## src/rtl/memfetch_pkg.sv

```systemverilog
// Shared types and constants for the memory word fetcher.
package memfetch_pkg;

    typedef enum logic [1:0] {
        StIdle,
        StRead,
        StDrain,
        StDone
    } state_e;

    // Operand size codes on the size input; 2'b11 is illegal
    localparam logic [1:0] SZ_B = 2'b00;
    localparam logic [1:0] SZ_H = 2'b01;
    localparam logic [1:0] SZ_W = 2'b10;

    // Data register load modes
    localparam logic [1:0] FS_SEXT = 2'b00;
    localparam logic [1:0] FS_ZEXT = 2'b01;
    localparam logic [1:0] FS_SHL  = 2'b10;
    localparam logic [1:0] FS_SHR  = 2'b11;

    // Index of the last byte of an operand (N-1) for a legal size code
    function automatic logic [1:0] size_last(input logic [1:0] size);
        case (size)
            SZ_B:    return 2'd0;
            SZ_H:    return 2'd1;
            default: return 2'd3;
        endcase
    endfunction

endpackage

```

## src/rtl/mem_word_fetcher_if.sv

```systemverilog
// Request, memory-port and data-register signals of the word fetcher.
interface mem_word_fetcher_if #(
    parameter int unsigned ADDR_WIDTH = 16
);
    logic                  start;
    logic [ADDR_WIDTH-1:0] addr;
    logic [1:0]            size;
    logic                  sign_ext;
    logic                  little_endian;
    logic [ADDR_WIDTH-1:0] mem_addr;
    logic                  mem_re;
    logic [7:0]            mem_rdata;
    logic                  dr_enable;
    logic [1:0]            dr_funsel;
    logic [7:0]            dr_i;
    logic                  busy;
    logic                  done;
    logic                  err;

    // Fetcher side
    modport master (
        input  start, addr, size, sign_ext, little_endian, mem_rdata,
        output mem_addr, mem_re, dr_enable, dr_funsel, dr_i, busy, done, err
    );

    // Controller / memory / DR side
    modport slave (
        output start, addr, size, sign_ext, little_endian, mem_rdata,
        input  mem_addr, mem_re, dr_enable, dr_funsel, dr_i, busy, done, err
    );
endinterface

```

## src/rtl/mem_word_fetcher.sv

```systemverilog
// Reads a 1, 2 or 4 byte operand from byte-wide synchronous memory and
// steers each byte into the data register with the matching load mode.
module mem_word_fetcher
    import memfetch_pkg::*;
#(
    parameter int unsigned ADDR_WIDTH = 16
) (
    input logic                clock,
    input logic                reset,
    mem_word_fetcher_if.master bus
);

    state_e                state_q, state_d;
    logic [ADDR_WIDTH-1:0] addr_q, addr_d;
    logic [1:0]            cnt_q, cnt_d;
    logic [1:0]            last_q, last_d;
    logic                  sext_q, sext_d;
    logic                  le_q, le_d;
    logic                  err_q, err_d;
    logic                  dr_en_q, dr_en_d;
    logic [1:0]            fs_q, fs_d;
    logic                  accept;
    logic                  legal;

    // Request acceptance: only while not busy (idle or the done cycle)
    always_comb begin
        accept = bus.start && ((state_q == StIdle) || (state_q == StDone));
        legal  = (bus.size != 2'b11);
    end

    // Next-state, address walk, byte count and DR control one cycle behind the read
    always_comb begin
        state_d = state_q;
        addr_d  = addr_q;
        cnt_d   = cnt_q;
        last_d  = last_q;
        sext_d  = sext_q;
        le_d    = le_q;
        err_d   = err_q;
        dr_en_d = 1'b0;
        fs_d    = FS_SEXT;

        // Read data lands the cycle after mem_re, so DR control trails the read state
        if (state_q == StRead) begin
            dr_en_d = 1'b1;
            if (cnt_q == 2'd0) begin
                fs_d = sext_q ? FS_SEXT : FS_ZEXT;
            end else begin
                fs_d = FS_SHL;
            end
        end

        case (state_q)
            StIdle, StDone: begin
                state_d = StIdle;
                err_d   = 1'b0;
                if (accept) begin
                    if (legal) begin
                        state_d = StRead;
                        last_d  = size_last(bus.size);
                        cnt_d   = 2'd0;
                        sext_d  = bus.sign_ext;
                        le_d    = bus.little_endian;
                        // Little-endian walks down from the most significant byte
                        addr_d  = bus.little_endian
                                ? bus.addr + ADDR_WIDTH'(size_last(bus.size))
                                : bus.addr;
                    end else begin
                        state_d = StDone;
                        err_d   = 1'b1;
                    end
                end
            end
            StRead: begin
                cnt_d  = cnt_q + 2'd1;
                addr_d = le_q ? addr_q - ADDR_WIDTH'(1) : addr_q + ADDR_WIDTH'(1);
                if (cnt_q == last_q) begin
                    state_d = StDrain;
                end
            end
            StDrain: begin
                state_d = StDone;
            end
            default: begin
                state_d = StIdle;
            end
        endcase
    end

    // State and captured request registers; reset aborts any transfer
    always_ff @(posedge clock or posedge reset) begin
        if (reset) begin
            state_q <= StIdle;
            addr_q  <= '0;
            cnt_q   <= 2'd0;
            last_q  <= 2'd0;
            sext_q  <= 1'b0;
            le_q    <= 1'b0;
            err_q   <= 1'b0;
            dr_en_q <= 1'b0;
            fs_q    <= FS_SEXT;
        end else begin
            state_q <= state_d;
            addr_q  <= addr_d;
            cnt_q   <= cnt_d;
            last_q  <= last_d;
            sext_q  <= sext_d;
            le_q    <= le_d;
            err_q   <= err_d;
            dr_en_q <= dr_en_d;
            fs_q    <= fs_d;
        end
    end

    // Outputs decode directly from registers so reset clears them at once
    always_comb begin
        bus.mem_addr  = addr_q;
        bus.mem_re    = (state_q == StRead);
        bus.busy      = (state_q == StRead) || (state_q == StDrain);
        bus.done      = (state_q == StDone);
        bus.err       = err_q;
        bus.dr_enable = dr_en_q;
        bus.dr_funsel = fs_q;
        bus.dr_i      = bus.mem_rdata;
    end

endmodule
```

## src/flat_wrapper.sv

```systemverilog
// flat-port wrapper written by rule: the top's interface ports become plain ports
module mem_word_fetcher_flat import memfetch_pkg::*;
#(
    parameter int unsigned ADDR_WIDTH = 16
)
  (clock, reset, bus_start, bus_addr, bus_size, bus_sign_ext, bus_little_endian, bus_mem_rdata, bus_mem_addr, bus_mem_re, bus_dr_enable, bus_dr_funsel, bus_dr_i, bus_busy, bus_done, bus_err);
  mem_word_fetcher_if #(.ADDR_WIDTH(ADDR_WIDTH)) bus_i ();
  input logic clock;
  input logic reset;
  input wire logic [$bits(bus_i.start)-1:0] bus_start;
  input wire logic [$bits(bus_i.addr)-1:0] bus_addr;
  input wire logic [$bits(bus_i.size)-1:0] bus_size;
  input wire logic [$bits(bus_i.sign_ext)-1:0] bus_sign_ext;
  input wire logic [$bits(bus_i.little_endian)-1:0] bus_little_endian;
  input wire logic [$bits(bus_i.mem_rdata)-1:0] bus_mem_rdata;
  output wire logic [$bits(bus_i.mem_addr)-1:0] bus_mem_addr;
  output wire logic [$bits(bus_i.mem_re)-1:0] bus_mem_re;
  output wire logic [$bits(bus_i.dr_enable)-1:0] bus_dr_enable;
  output wire logic [$bits(bus_i.dr_funsel)-1:0] bus_dr_funsel;
  output wire logic [$bits(bus_i.dr_i)-1:0] bus_dr_i;
  output wire logic [$bits(bus_i.busy)-1:0] bus_busy;
  output wire logic [$bits(bus_i.done)-1:0] bus_done;
  output wire logic [$bits(bus_i.err)-1:0] bus_err;
  assign bus_i.start = bus_start;
  assign bus_i.addr = bus_addr;
  assign bus_i.size = bus_size;
  assign bus_i.sign_ext = bus_sign_ext;
  assign bus_i.little_endian = bus_little_endian;
  assign bus_i.mem_rdata = bus_mem_rdata;
  assign bus_mem_addr = bus_i.mem_addr;
  assign bus_mem_re = bus_i.mem_re;
  assign bus_dr_enable = bus_i.dr_enable;
  assign bus_dr_funsel = bus_i.dr_funsel;
  assign bus_dr_i = bus_i.dr_i;
  assign bus_busy = bus_i.busy;
  assign bus_done = bus_i.done;
  assign bus_err = bus_i.err;
  mem_word_fetcher #(.ADDR_WIDTH(ADDR_WIDTH)) u_core (.clock(clock), .reset(reset), .bus(bus_i));
endmodule
```

## config.mk

```make
export PLATFORM = ihp-sg13g2
export DESIGN_NAME = mem_word_fetcher_flat
export DESIGN_NICKNAME = d
export VERILOG_FILES = /design/src/rtl/memfetch_pkg.sv /design/src/rtl/mem_word_fetcher_if.sv /design/src/rtl/mem_word_fetcher.sv /design/src/flat_wrapper.sv
export SDC_FILE = /design/constraint.sdc
export NUM_CORES = 1
export LEC_CHECK = 0
export BUFFER_PORTS_ARGS = -buffer_cell sg13g2_buf_4
export CELL_PAD_IN_SITES_DETAIL_PLACEMENT = 1
export CELL_PAD_IN_SITES_GLOBAL_PLACEMENT = 2
export CORE_MARGIN = 25
export CORE_UTILIZATION = 35
export CTS_CLUSTER_DIAMETER = 80
export DETAILED_ROUTE_END_ITERATION = 16
export HOLD_SLACK_MARGIN = 0.1
export PLACE_DENSITY_LB_ADDON = 0.08
export SLEW_MARGIN = 25
export SYNTH_ARGS = -nofsm -noshare
export SYNTH_HDL_FRONTEND = slang
export SYNTH_SLANG_ARGS = --single-unit
```

## constraint.sdc

```tcl
create_clock -name clock -period 3.2 [get_ports clock]
set_input_delay 0.64 -clock clock [delete_from_list [all_inputs] [get_ports clock]]
set_output_delay 0.64 -clock clock [all_outputs]
set_load 0.005 [all_outputs]
```

Word-level counts from Yosys, hierarchy flattened
Index checks and enable logic that the tools add are counted.
{"block": "classes", "n_eq_ne": 9, "n_div": 0, "magnitude_cmp": 0, "multipliers": 0, "n_addsub": 4, "reduce_logical": 10, "shift": 0, "bitwise_logic": 0, "muxes": 22}
{"operator": "$mux 16", "count": 4}
{"operator": "$pmux 16 s2", "count": 1}
{"operator": "$mux 2", "count": 10}
{"operator": "$add 16x1->16 const B", "count": 1}
{"operator": "$add 16x2->16", "count": 1}
{"operator": "$sub 16x1->16 const B", "count": 1}
{"operator": "$pmux 2 s2", "count": 2}
{"operator": "$logic_not 2->1", "count": 3}
{"operator": "$ne 2x1->1 const B", "count": 3}
{"operator": "$pmux 2 s3", "count": 1}
{"operator": "$reduce_and 3->1", "count": 2}
{"operator": "$eq 2x1->1 const B", "count": 2}
{"operator": "$eq 2x2->1 const B", "count": 2}
{"operator": "$mux 1", "count": 4}
{"operator": "$add 2x1->2 const B", "count": 1}
{"operator": "$eq 2x2->1", "count": 1}
{"operator": "$logic_or 1x1->1", "count": 2}
{"operator": "$ne 2x2->1 const B", "count": 1}
{"operator": "$reduce_bool 2->1", "count": 1}
{"operator": "$reduce_or 2->1", "count": 1}
{"operator": "$logic_and 1x1->1", "count": 1}
{"block": "totals", "ff_bits": 28, "latch_bits": 0, "ram_bits": 0, "memories": 0, "romBits": 0}

Longest topological paths before layout
Gate-level depths: netlist of the first run.
{"block": "depth", "depth_word": 10, "mapped_depth": 8, "depth_no_buf": 7}

Worst setup path after synthesis of the first run
Ideal clock, no wire load.
{"block": "synth_path", "path_kind": "input to register", "from": "input bus_addr[6]", "to": "register u_core.addr_q[14], in the netlist u_core.bus.mem_addr[14]", "required_time_ns": 3.062, "t_arrival_ns": 1.500, "slack_ns": 1.562, "n_path_buf": 0, "cell_stages": 6, "cell_sequence": "and2_2 > nand4_1 > nor4_2 > and2_1 > xnor2_1 > a221oi_1"}
{"block": "synth_via", "elab_chain_len": 5}
{"item": "from (decl)", "line": "flat_wrapper.sv:11", "text": "input wire logic [$bits(bus_i.addr)-1:0] bus_addr;"}
{"item": "$add 16x2->16", "line": "mem_word_fetcher.sv:66", "text": "? bus.addr + ADDR_WIDTH'(size_last(bus.size))"}
{"item": "$mux 16", "line": "mem_word_fetcher.sv:66"}
{"item": "$mux 16", "line": "mem_word_fetcher.sv:58", "text": "if (legal) begin"}
{"item": "$mux 16", "line": "mem_word_fetcher.sv:57", "text": "if (accept) begin"}
{"item": "$pmux 16 s2", "line": "mem_word_fetcher.sv:53", "text": "case (state_q)"}
{"item": "to (signal assigned)", "line": "mem_word_fetcher.sv:104", "text": "addr_q <= addr_d;"}
{"item": "to (decl)", "line": "mem_word_fetcher.sv:14", "text": "logic [ADDR_WIDTH-1:0] addr_q, addr_d;"}
Every way passes these cells. The select of a mux whose other input is x is not followed.
A chain may end at the register's enable or synchronous reset.

Worst setup path in the final report of the first run
{"block": "layout_path", "from": "input bus_addr[5]", "to": "register u_core.addr_q[14], in the netlist u_core.bus.mem_addr[14]"}
Same word-level chain as after synthesis.

==> flow_metrics.env, run 1 <==
export IMPL_status="completed"
export IMPL_die_area_um2=23000
export IMPL_reg2reg_slack_ps=1620
export IMPL_dr_pass1_iters=4
export IMPL_clkPwrFrac_pct=8.1
export IMPL_cts_sinks=28
export IMPL_cts_max_path_buffers=2
export IMPL_layout_common_cells="buf_4, dfrbpq_1, o21ai_1, nand2_1, a21oi_1"
export IMPL_num_rows=26
export IMPL_synth_nets=291
export IMPL_antenna_found_initial=0
export IMPL_fmax_mhz=585
export IMPL_placed_cell_area_um2=4220
export IMPL_power_density_nw_per_um2=385
export IMPL_r2r_cells=8
export IMPL_wl_per_cell_um=27.7
export IMPL_grt_pass1_wl_mm=13.9
export IMPL_dieWidth_um=152
export IMPL_routed_via_density=6.34
export IMPL_leakagePower_nw=348
export IMPL_drt_iter0_drc=116
export IMPL_ys_flop_type="dfrbpq_1"
export IMPL_p_int_mw=1.10
export IMPL_port_buffer_count=45
export IMPL_initial_core_util_pct=36.4
export IMPL_htreeDepth=2
export IMPL_grt_max_degree=9
export IMPL_drv_fanout=0
export IMPL_start_kind="input port"
export IMPL_dp_hpwl_mm=6.88
export IMPL_worst_pin_slew_ps=410
export IMPL_wl_mm=8.40
export IMPL_seq_power_share_pct=48.9
export IMPL_stdcell_area_um2=4290
export IMPL_post_synth_instance_area_um2=3630
export IMPL_p_sw_uw=554
export IMPL_worstPathMaxFanout=5
export IMPL_clk_latency_ps=200
export IMPL_io_pins=62
export IMPL_r2r_start="u_core.state_q[1]"
export IMPL_required_ps=3260
export IMPL_fin_worst_skew_ps=4.45
export IMPL_drcViolationCount=0
export IMPL_fill_cells=723
export IMPL_p_sw_share_pct=33.5
export IMPL_areaGrowthSynthToFinish_pct=18.4
export IMPL_place_congestion=0.478
export IMPL_nNetsFinal=336
export IMPL_ys_seq_area_share_pct=37.8
export IMPL_crit_arrival_ps=1770
export IMPL_cts_tree="done"
export IMPL_setup_viol=0
export IMPL_postCtsSetupBuffers=0
export IMPL_endpoint="u_core.bus.mem_addr[14]"
export IMPL_min_path_type="reg -> reg"
export IMPL_relSlewSlack_pct=83.7
export IMPL_fin_crit_sh_pct=53.5
export IMPL_vdd_ir_drop_max_uv=2310
export IMPL_ctsResizeCount=0
export IMPL_combPwrFrac_pct=42.9
export IMPL_vias=1921
export IMPL_synth_avg_cell_area_um2=13.9
export IMPL_cts_buffers=5
export IMPL_yosys_warnings=1
export IMPL_drv_slew=0
export IMPL_worstSetupStartpoint="bus_addr[5]"
export IMPL_syn_inst=260
export IMPL_finalSetupTns_ps=0
export IMPL_layout_commonest_cell="buf_4"
export IMPL_synth_seq_cells=28
export IMPL_grt_pass1_vias=2126
export IMPL_ys_types=30
export IMPL_postCtsHoldBufs=0
export IMPL_finalHoldViolCount=0
export IMPL_core_area_um2=9950
export IMPL_final_util_pct=43.1
export IMPL_rsz0062_at_grt="no"
export IMPL_final_layout_size_suffix_gt1_share_pct=18.8
export IMPL_diodes=0
export IMPL_drv_cap=0
export IMPL_fin_crit_ps=1710
export IMPL_critical_path_class="in -> reg"
export IMPL_track_usage_pct=5.16
export IMPL_crit_path_end_kind="flop"
export IMPL_die_h_um=152
export IMPL_clkTransAtPathRegs_ps=50
export IMPL_grt_overflow=0
export IMPL_ant_nets=0
export IMPL_taps=0
export IMPL_reg2reg_to="u_core.bus.mem_addr[6]"
export IMPL_cts_root_buf="buf_4"
[stage by stage]
stage,power [mW],hold WS [ps],setup WS (ps),instances
after floorplan,1.21,238,1560,260
after global placement,1.54,258,1300,298
after detailed placement,1.54,266,1290,298
after CTS,1.68,280,1500,303
after global routing,1.79,311,1390,303
final,1.65,277,1490,303
[cell type report]
type	instances	area [µm²]	area share, %
Multi-Input combinational cell	197	2020	47.0
Inverter	16	88.9	2.07
Sequential cell	28	1370	32.0
Timing Repair Buffer	57	740	17.2
Clock buffer	5	72.6	1.69
[worst min-delay path by stage]
stage                             start  slack [ps]  cells past startpoint                 endpoint
final                     u_core.sext_q         280                      1  u_core.bus.dr_funsel[0]
after global routing      u_core.sext_q         310                      1  u_core.bus.dr_funsel[0]
after CTS                 u_core.sext_q         280                      1  u_core.bus.dr_funsel[0]
after detailed placement  u_core.sext_q         270                      1  u_core.bus.dr_funsel[0]
after global placement    u_core.sext_q         260                      1  u_core.bus.dr_funsel[0]
after floorplan           u_core.sext_q         240                      1  u_core.bus.dr_funsel[0]
[layer usage]
layer	track usage (%)	wire length, µm
Metal3	8.72	3970
Metal4	0	39
Metal2	12.3	4390
Metal5	0	0
[worst max-delay path: stages]
cell and delay [ps]:
buf_4 70, and2_2 110, nand4_1 370, nor4_2 240, and2_1 140, xnor2_1 60, a221oi_1 140
[cells by family (layout without fill, tap and decap cells)]
logic type | count (synthesis) | after routing | synth area share, %
AND/OR/NAND/NOR | 114 | 114 | 29.2
AO/OA/AOI/OAI | 62 | 62 | 17.6
multiplexers | 5 | 5 | 2.50
XOR/XNOR | 16 | 16 | 6.40
buffers and inverters | 35 | 78 | 6.50
flip-flops | 28 | 28 | 37.8
[power groups by stage]
stage	clock (mW)	sequential, mW	combinational, mW
2_1_floorplan	0	0.784	0.429
3_3_place_gp	0	0.815	0.720
3_5_place_dp	0	0.818	0.722
4_1_cts	0.140	0.811	0.726
5_1_grt	0.154	0.833	0.807
6_report	0.134	0.809	0.709
[registers in the layout, indices dropped and copies added (netlist names)]
signal                count
u_core.sext_q             1
u_core.bus.dr_funsel      2
u_core.state_q            2
u_core.bus.err            1
u_core.le_q               1
u_core.bus.dr_enable      1
u_core.last_q             2
u_core.cnt_q              2
u_core.bus.mem_addr      16
[synth_stat cells (4+ instances only)]
| cell | instances | share of area [%] |
|---|---|---|
| a22oi_1 | 9 | 2.7 |
| a21o_1 | 4 | 1.4 |
| or2_1 | 6 | 1.5 |
| nand2_1 | 20 | 4.0 |
| mux2_1 | 5 | 2.5 |
| o21ai_1 | 22 | 5.5 |
| dfrbpq_1 | 28 | 38 |
| buf_2 | 5 | 1.3 |
| buf_1 | 14 | 2.8 |
| a21oi_1 | 19 | 4.8 |
| nand2b_1 | 8 | 2.0 |
| nand3_1 | 15 | 3.8 |
| and2_1 | 17 | 4.3 |
| a221oi_1 | 8 | 3.2 |
| nor2_1 | 15 | 3.0 |
| xor2_1 | 7 | 2.8 |
| xnor2_1 | 9 | 3.6 |
| nor4_1 | 4 | 1.2 |
| nor3_1 | 10 | 2.5 |
| inv_1 | 15 | 2.3 |
(Power assumes the default switching activity.)
==> run 2: changes to the inputs <==
--- a/config.mk
+++ b/config.mk
@@ -9,7 +9,7 @@
 export CELL_PAD_IN_SITES_DETAIL_PLACEMENT = 1
 export CELL_PAD_IN_SITES_GLOBAL_PLACEMENT = 2
 export CORE_MARGIN = 25
-export CORE_UTILIZATION = 35
+export CORE_UTILIZATION = 30
 export CTS_CLUSTER_DIAMETER = 80
 export DETAILED_ROUTE_END_ITERATION = 16
 export HOLD_SLACK_MARGIN = 0.1
==> constraint.sdc (replaced) <==
create_clock -name clock -period 1.4 [get_ports clock]
set_input_delay 0.28 -clock clock [delete_from_list [all_inputs] [get_ports clock]]
set_output_delay 0.28 -clock clock [all_outputs]
set_load 0.005 [all_outputs]
==> flow_metrics.env, run 2 (same netlist as run 1, synthesis figures left out) <==
export IMPL_worstPathCellList="xnor2_1 -> inv_2 -> nor3_2 -> buf_2 -> buf_1 -> mux2_1"
export IMPL_layout_common_cells="buf_4, dfrbpq_1, o21ai_1, buf_1, nand2_1"
export IMPL_core_area_um2=11600
export IMPL_cts_max_path_buffers=2
export IMPL_grt_pass1_vias=2121
export IMPL_cp_num_buf_inv=3
export IMPL_antenna_found_initial=0
export IMPL_cts_root_buf="buf_4"
export IMPL_critical_path_class="reg -> reg"
export IMPL_setup_viol=0
export IMPL_vdd_ir_drop_max_uv=9710
export IMPL_crit_family="buffers and inverters"
export IMPL_grt_overflow=0
export IMPL_clkTransAtPathRegs_ps=50
export IMPL_drv_cap=0
export IMPL_grt_max_degree=9
export IMPL_relSlewSlack_pct=88.3
export IMPL_drv_slew=0
export IMPL_combPwrFrac_pct=44.6
export IMPL_seq_power_share_pct=47.2
export IMPL_power_density_nw_per_um2=879
export IMPL_finalHoldViolCount=0
export IMPL_dr_pass1_iters=4
export IMPL_grt_pass1_wl_mm=13.9
export IMPL_fill_cells=864
export IMPL_min_path_type="reg -> reg"
export IMPL_die_h_um=160
export IMPL_drv_fanout=0
export IMPL_crit_arrival_ps=1340
export IMPL_worst_pin_slew_ps=294
export IMPL_num_rows=28
export IMPL_initial_core_util_pct=31.3
export IMPL_finalSetupTns_ps=0
export IMPL_fin_worst_skew_ps=6.72
export IMPL_wl_mm=8.83
export IMPL_diodes=0
export IMPL_rsz0062_at_grt="no"
export IMPL_wl_per_cell_um=27.7
export IMPL_dp_hpwl_mm=7.24
export IMPL_port_buffer_count=45
export IMPL_cp_slowest_cell="dfrbpq_1"
export IMPL_drcViolationCount=0
export IMPL_multi_input_area_um2=2020
export IMPL_cp_slowest_stage_delay_ps=240
export IMPL_status="completed"
export IMPL_areaGrowthSynthToFinish_pct=22.2
export IMPL_fin_crit_sh_pct=89.4
export IMPL_ctsResizeCount=0
export IMPL_cts_buffers=5
export IMPL_largest_register_ffs=16
export IMPL_nNetsFinal=352
export IMPL_cts_tree="done"
export IMPL_io_pins=62
export IMPL_worstPathMaxFanout=8
export IMPL_final_util_pct=38.3
export IMPL_p_int_mw=2.59
export IMPL_crit_path_end_kind="flop"
export IMPL_seqCellArea_um2=1370
export IMPL_final_layout_size_suffix_gt1_share_pct=20.4
export IMPL_ant_nets=0
export IMPL_postCtsHoldBufs=0
export IMPL_required_ps=1490
export IMPL_leakagePower_nw=437
export IMPL_track_usage_pct=4.74
export IMPL_die_area_um2=25600
export IMPL_postCtsSetupBuffers=0
export IMPL_clkPwrFrac_pct=8.2
export IMPL_layout_commonest_cell="buf_4"
export IMPL_cts_sinks=28
export IMPL_place_congestion=0.495
export IMPL_fin_crit_ps=1250
export IMPL_routed_via_density=6.12
export IMPL_taps=0
export IMPL_fmax_mhz=799
export IMPL_dieWidth_um=160
export IMPL_vias=1952
export IMPL_clk_latency_ps=200
export IMPL_p_sw_share_pct=33.6
export IMPL_start_kind="flop"
export IMPL_drt_iter0_drc=109
export IMPL_htreeDepth=2
export IMPL_p_sw_mw=1.31
-- run 2: cell count changes in the layout (fill, tap and decap cells not counted), sizes merged --
cell and change:
buf +16
-- run 2: final timing paths --
| check | from | to | slack [ps] | depth (start not counted) |
|---|---|---|---|---|
| max | u_core.state_q[1] | u_core.sext_q | 150 | 6 |
| min reg2reg | u_core.sext_q | u_core.bus.dr_funsel[0] | 260 | 1 |
| min | u_core.sext_q | u_core.bus.dr_funsel[0] | 260 | 1 |
| min in group asynchronous | reset | u_core.bus.mem_addr[1] | 440 | 2 |
| max reg2reg | u_core.state_q[1] | u_core.sext_q | 150 | 6 |
| max in group asynchronous | reset | u_core.bus.mem_addr[8] | 650 | 3 |
-- run 2: area by class of cell --
cell class | instances | share of cell area [%]
sequential | 28 | 31.0
clock buffer | 5 | 1.64
timing repair buffer | 73 | 19.7
multi-input combinational | 197 | 45.7
inverter | 16 | 2.01
-- run 2: power by group through the flow --
stage / logic (mW) / registers [mW] / clock network (mW)
after CTS: 1.78 / 1.85 / 0.339
final: 1.73 / 1.84 / 0.320
after floorplan: 0.980 / 1.79 / 0
after global placement: 1.76 / 1.86 / 0
after detailed placement: 1.77 / 1.86 / 0
after global routing: 1.96 / 1.89 / 0.370
-- run 2: metal layers --
layer,vias up,track usage [%],routed length (µm)
Metal3,13,8.60,4490
Metal5,-,0,0
Metal2,895,10.5,4310
Metal4,0,0,33
Metal1,1044,-,-
-- run 2: per-stage QoR --
step	hold WS (ps)	instance area (µm²)	total power, mW	setup slack (ps)	instances
floorplan	238	3630	2.77	122	260
global placement	257	4350	3.62	30.0	314
detailed placement	257	4350	3.63	4.03	314
CTS	253	4430	3.97	122	319
global route	257	4430	4.22	5.11	319
finish	265	4430	3.89	148	319
==> run 3: changes to the inputs <==
--- a/config.mk
+++ b/config.mk
@@ -9,7 +9,7 @@
 export CELL_PAD_IN_SITES_DETAIL_PLACEMENT = 1
 export CELL_PAD_IN_SITES_GLOBAL_PLACEMENT = 2
 export CORE_MARGIN = 25
-export CORE_UTILIZATION = 30
+export CORE_UTILIZATION = 33
 export CTS_CLUSTER_DIAMETER = 80
 export DETAILED_ROUTE_END_ITERATION = 16
 export HOLD_SLACK_MARGIN = 0.1
==> constraint.sdc (replaced) <==
create_clock -name clock -period 1.35 [get_ports clock]
set_input_delay 0.27 -clock clock [delete_from_list [all_inputs] [get_ports clock]]
set_output_delay 0.27 -clock clock [all_outputs]
set_load 0.005 [all_outputs]
==> flow_metrics.env, run 3 (same netlist as run 1, synthesis figures left out) <==
export IMPL_status="completed"
export IMPL_clkPwrFrac_pct=7.6
export IMPL_placed_cell_area_um2=4450
export IMPL_cp_slowest_stage_delay_ps=230
export IMPL_drt_iter0_drc=102
export IMPL_pre_cts_ws_ps=-11.9
export IMPL_cts_buffers=5
export IMPL_postCtsHoldBufs=0
export IMPL_p_sw_mw=1.38
export IMPL_largest_register_ffs=16
export IMPL_clk_latency_ps=200
export IMPL_seq_power_share_pct=45.7
export IMPL_crit_cells=7
export IMPL_crit_arrival_ps=1330
export IMPL_crit_family="simple AND/OR/NAND/NOR gates"
export IMPL_vdd_ir_drop_max_uv=16000
export IMPL_worstSetupStartpoint="u_core.bus.mem_addr[4]"
export IMPL_port_buffer_count=45
export IMPL_antenna_found_initial=0
export IMPL_setup_viol=0
export IMPL_drcViolationCount=0
export IMPL_dieWidth_um=155
export IMPL_fin_worst_skew_ps=8.76
export IMPL_stdcell_area_um2=4580
export IMPL_clkTransAtPathRegs_ps=50
export IMPL_core_area_um2=10600
export IMPL_worstPathMaxFanout=6
export IMPL_num_rows=27
export IMPL_worst_pin_slew_ps=299
export IMPL_taps=0
export IMPL_power_density_nw_per_um2=907
export IMPL_endpoint="u_core.bus.mem_addr[15]"
export IMPL_leakagePower_nw=371
export IMPL_grt_pass1_wl_mm=14.1
export IMPL_vias=1967
export IMPL_grt_pass1_vias=2125
export IMPL_combPwrFrac_pct=46.7
export IMPL_track_usage_pct=5.20
export IMPL_multi_input_area_um2=2030
export IMPL_ant_nets=0
export IMPL_grt_max_degree=9
export IMPL_reg2reg_to="u_core.bus.mem_addr[15]"
export IMPL_drv_cap=0
export IMPL_initial_core_util_pct=34.1
export IMPL_grt_overflow=0
export IMPL_dp_hpwl_mm=7.39
export IMPL_finalHoldViolCount=0
export IMPL_worstPathCellList="or2_1 -> nor4_2 -> buf_1 -> and3_1 -> a22oi_1 -> or3_1 -> nand3_1"
export IMPL_areaGrowthSynthToFinish_pct=26.2
export IMPL_cts_sinks=28
export IMPL_cp_num_buf_inv=1
export IMPL_dr_pass1_iters=4
export IMPL_metal4_length_um=35
export IMPL_wl_metal3_mm=4.28
export IMPL_layout_commonest_cell="buf_4"
export IMPL_routed_via_density=5.89
export IMPL_wl_mm=8.84
export IMPL_fin_hold_ws_ps=264
export IMPL_cts_max_path_buffers=2
export IMPL_p_int_mw=2.77
export IMPL_reg2reg_slack_ps=100
export IMPL_r2r_start="u_core.bus.mem_addr[4]"
export IMPL_fill_cells=790
export IMPL_critical_path_class="reg -> reg"
export IMPL_layout_common_cells="buf_4, buf_1, dfrbpq_1, o21ai_1, nand2_1"
export IMPL_die_h_um=155
export IMPL_relSlewSlack_pct=88.1
export IMPL_wl_per_cell_um=26.5
export IMPL_io_pins=62
export IMPL_cts_tree="done"
export IMPL_drv_slew=0
export IMPL_fin_crit_sh_pct=92.6
export IMPL_start_kind="flop"
export IMPL_nNetsFinal=367
export IMPL_finalSetupTns_ps=0
export IMPL_p_sw_share_pct=33.3
export IMPL_r2r_cells=7
export IMPL_place_congestion=0.503
export IMPL_cts_root_buf="buf_4"
export IMPL_fin_ws_ps=100
export IMPL_fin_crit_ps=1250
export IMPL_cp_slowest_cell="dfrbpq_1"
export IMPL_crit_path_end_kind="flop"
export IMPL_drv_fanout=0
export IMPL_die_area_um2=24000
export IMPL_seqCellArea_um2=1370
export IMPL_fmax_mhz=800
export IMPL_htreeDepth=2
export IMPL_required_ps=1430
export IMPL_min_path_type="in -> reg"
export IMPL_diodes=0
export IMPL_wl_metal2_mm=4.53
export IMPL_final_layout_size_suffix_gt1_share_pct=19.8
==> run 3: worst min path at each step <==
stage,from,endpoint,slack [ps],depth (start not counted)
2_1_floorplan,u_core.sext_q,u_core.bus.dr_funsel[0],240,1
3_3_place_gp,u_core.sext_q,u_core.bus.dr_funsel[0],260,1
3_5_place_dp,u_core.sext_q,u_core.bus.dr_funsel[0],260,1
4_1_cts,bus_sign_ext,u_core.sext_q,260,2
5_1_grt,bus_sign_ext,u_core.sext_q,240,2
6_report,bus_sign_ext,u_core.sext_q,260,2
==> run 3: timing repair <==
item                                    4_1_cts  5_1_grt
endpoints found under the setup margin        0        9
hold endpoints to repair                      0        0
gates resized for setup                       0        3
setup buffers                                 0        6
==> run 3: cell type report <==
| class | count | area share, % |
|---|---|---|
| clock buffer | 5 | 1.59 |
| sequential | 28 | 30.0 |
| multi-input combinational | 197 | 44.4 |
| timing repair buffer | 88 | 22.1 |
| inverter | 16 | 1.94 |
==> run 3: through the flow <==
stage          utilization (%)  instances  power [mW]
4_1_cts                   42.5        328        4.17
2_1_floorplan                -        260        2.87
6_report                  43.0        334        4.15
3_5_place_dp              41.8        323        3.85
3_3_place_gp              41.8        323        3.82
5_1_grt                   43.0        334        4.50
==> run 3: power by group through the flow <==
stage / clock network, mW / registers [mW] / logic, mW
finish: 0.316 / 1.89 / 1.94
global route: 0.361 / 1.94 / 2.20
CTS: 0.326 / 1.90 / 1.95
detailed placement: 0 / 1.91 / 1.94
global placement: 0 / 1.90 / 1.91
floorplan: 0 / 1.86 / 1.02
==> run 3: per-layer routing <==
metal   track usage [%]  share of wire (%)  vias to the layer above
Metal4                0               0.40                        0
Metal3             8.74                 48                       11
Metal1                -                  -                     1078
Metal5                0                  0                        -
Metal2             12.5                 51                      878
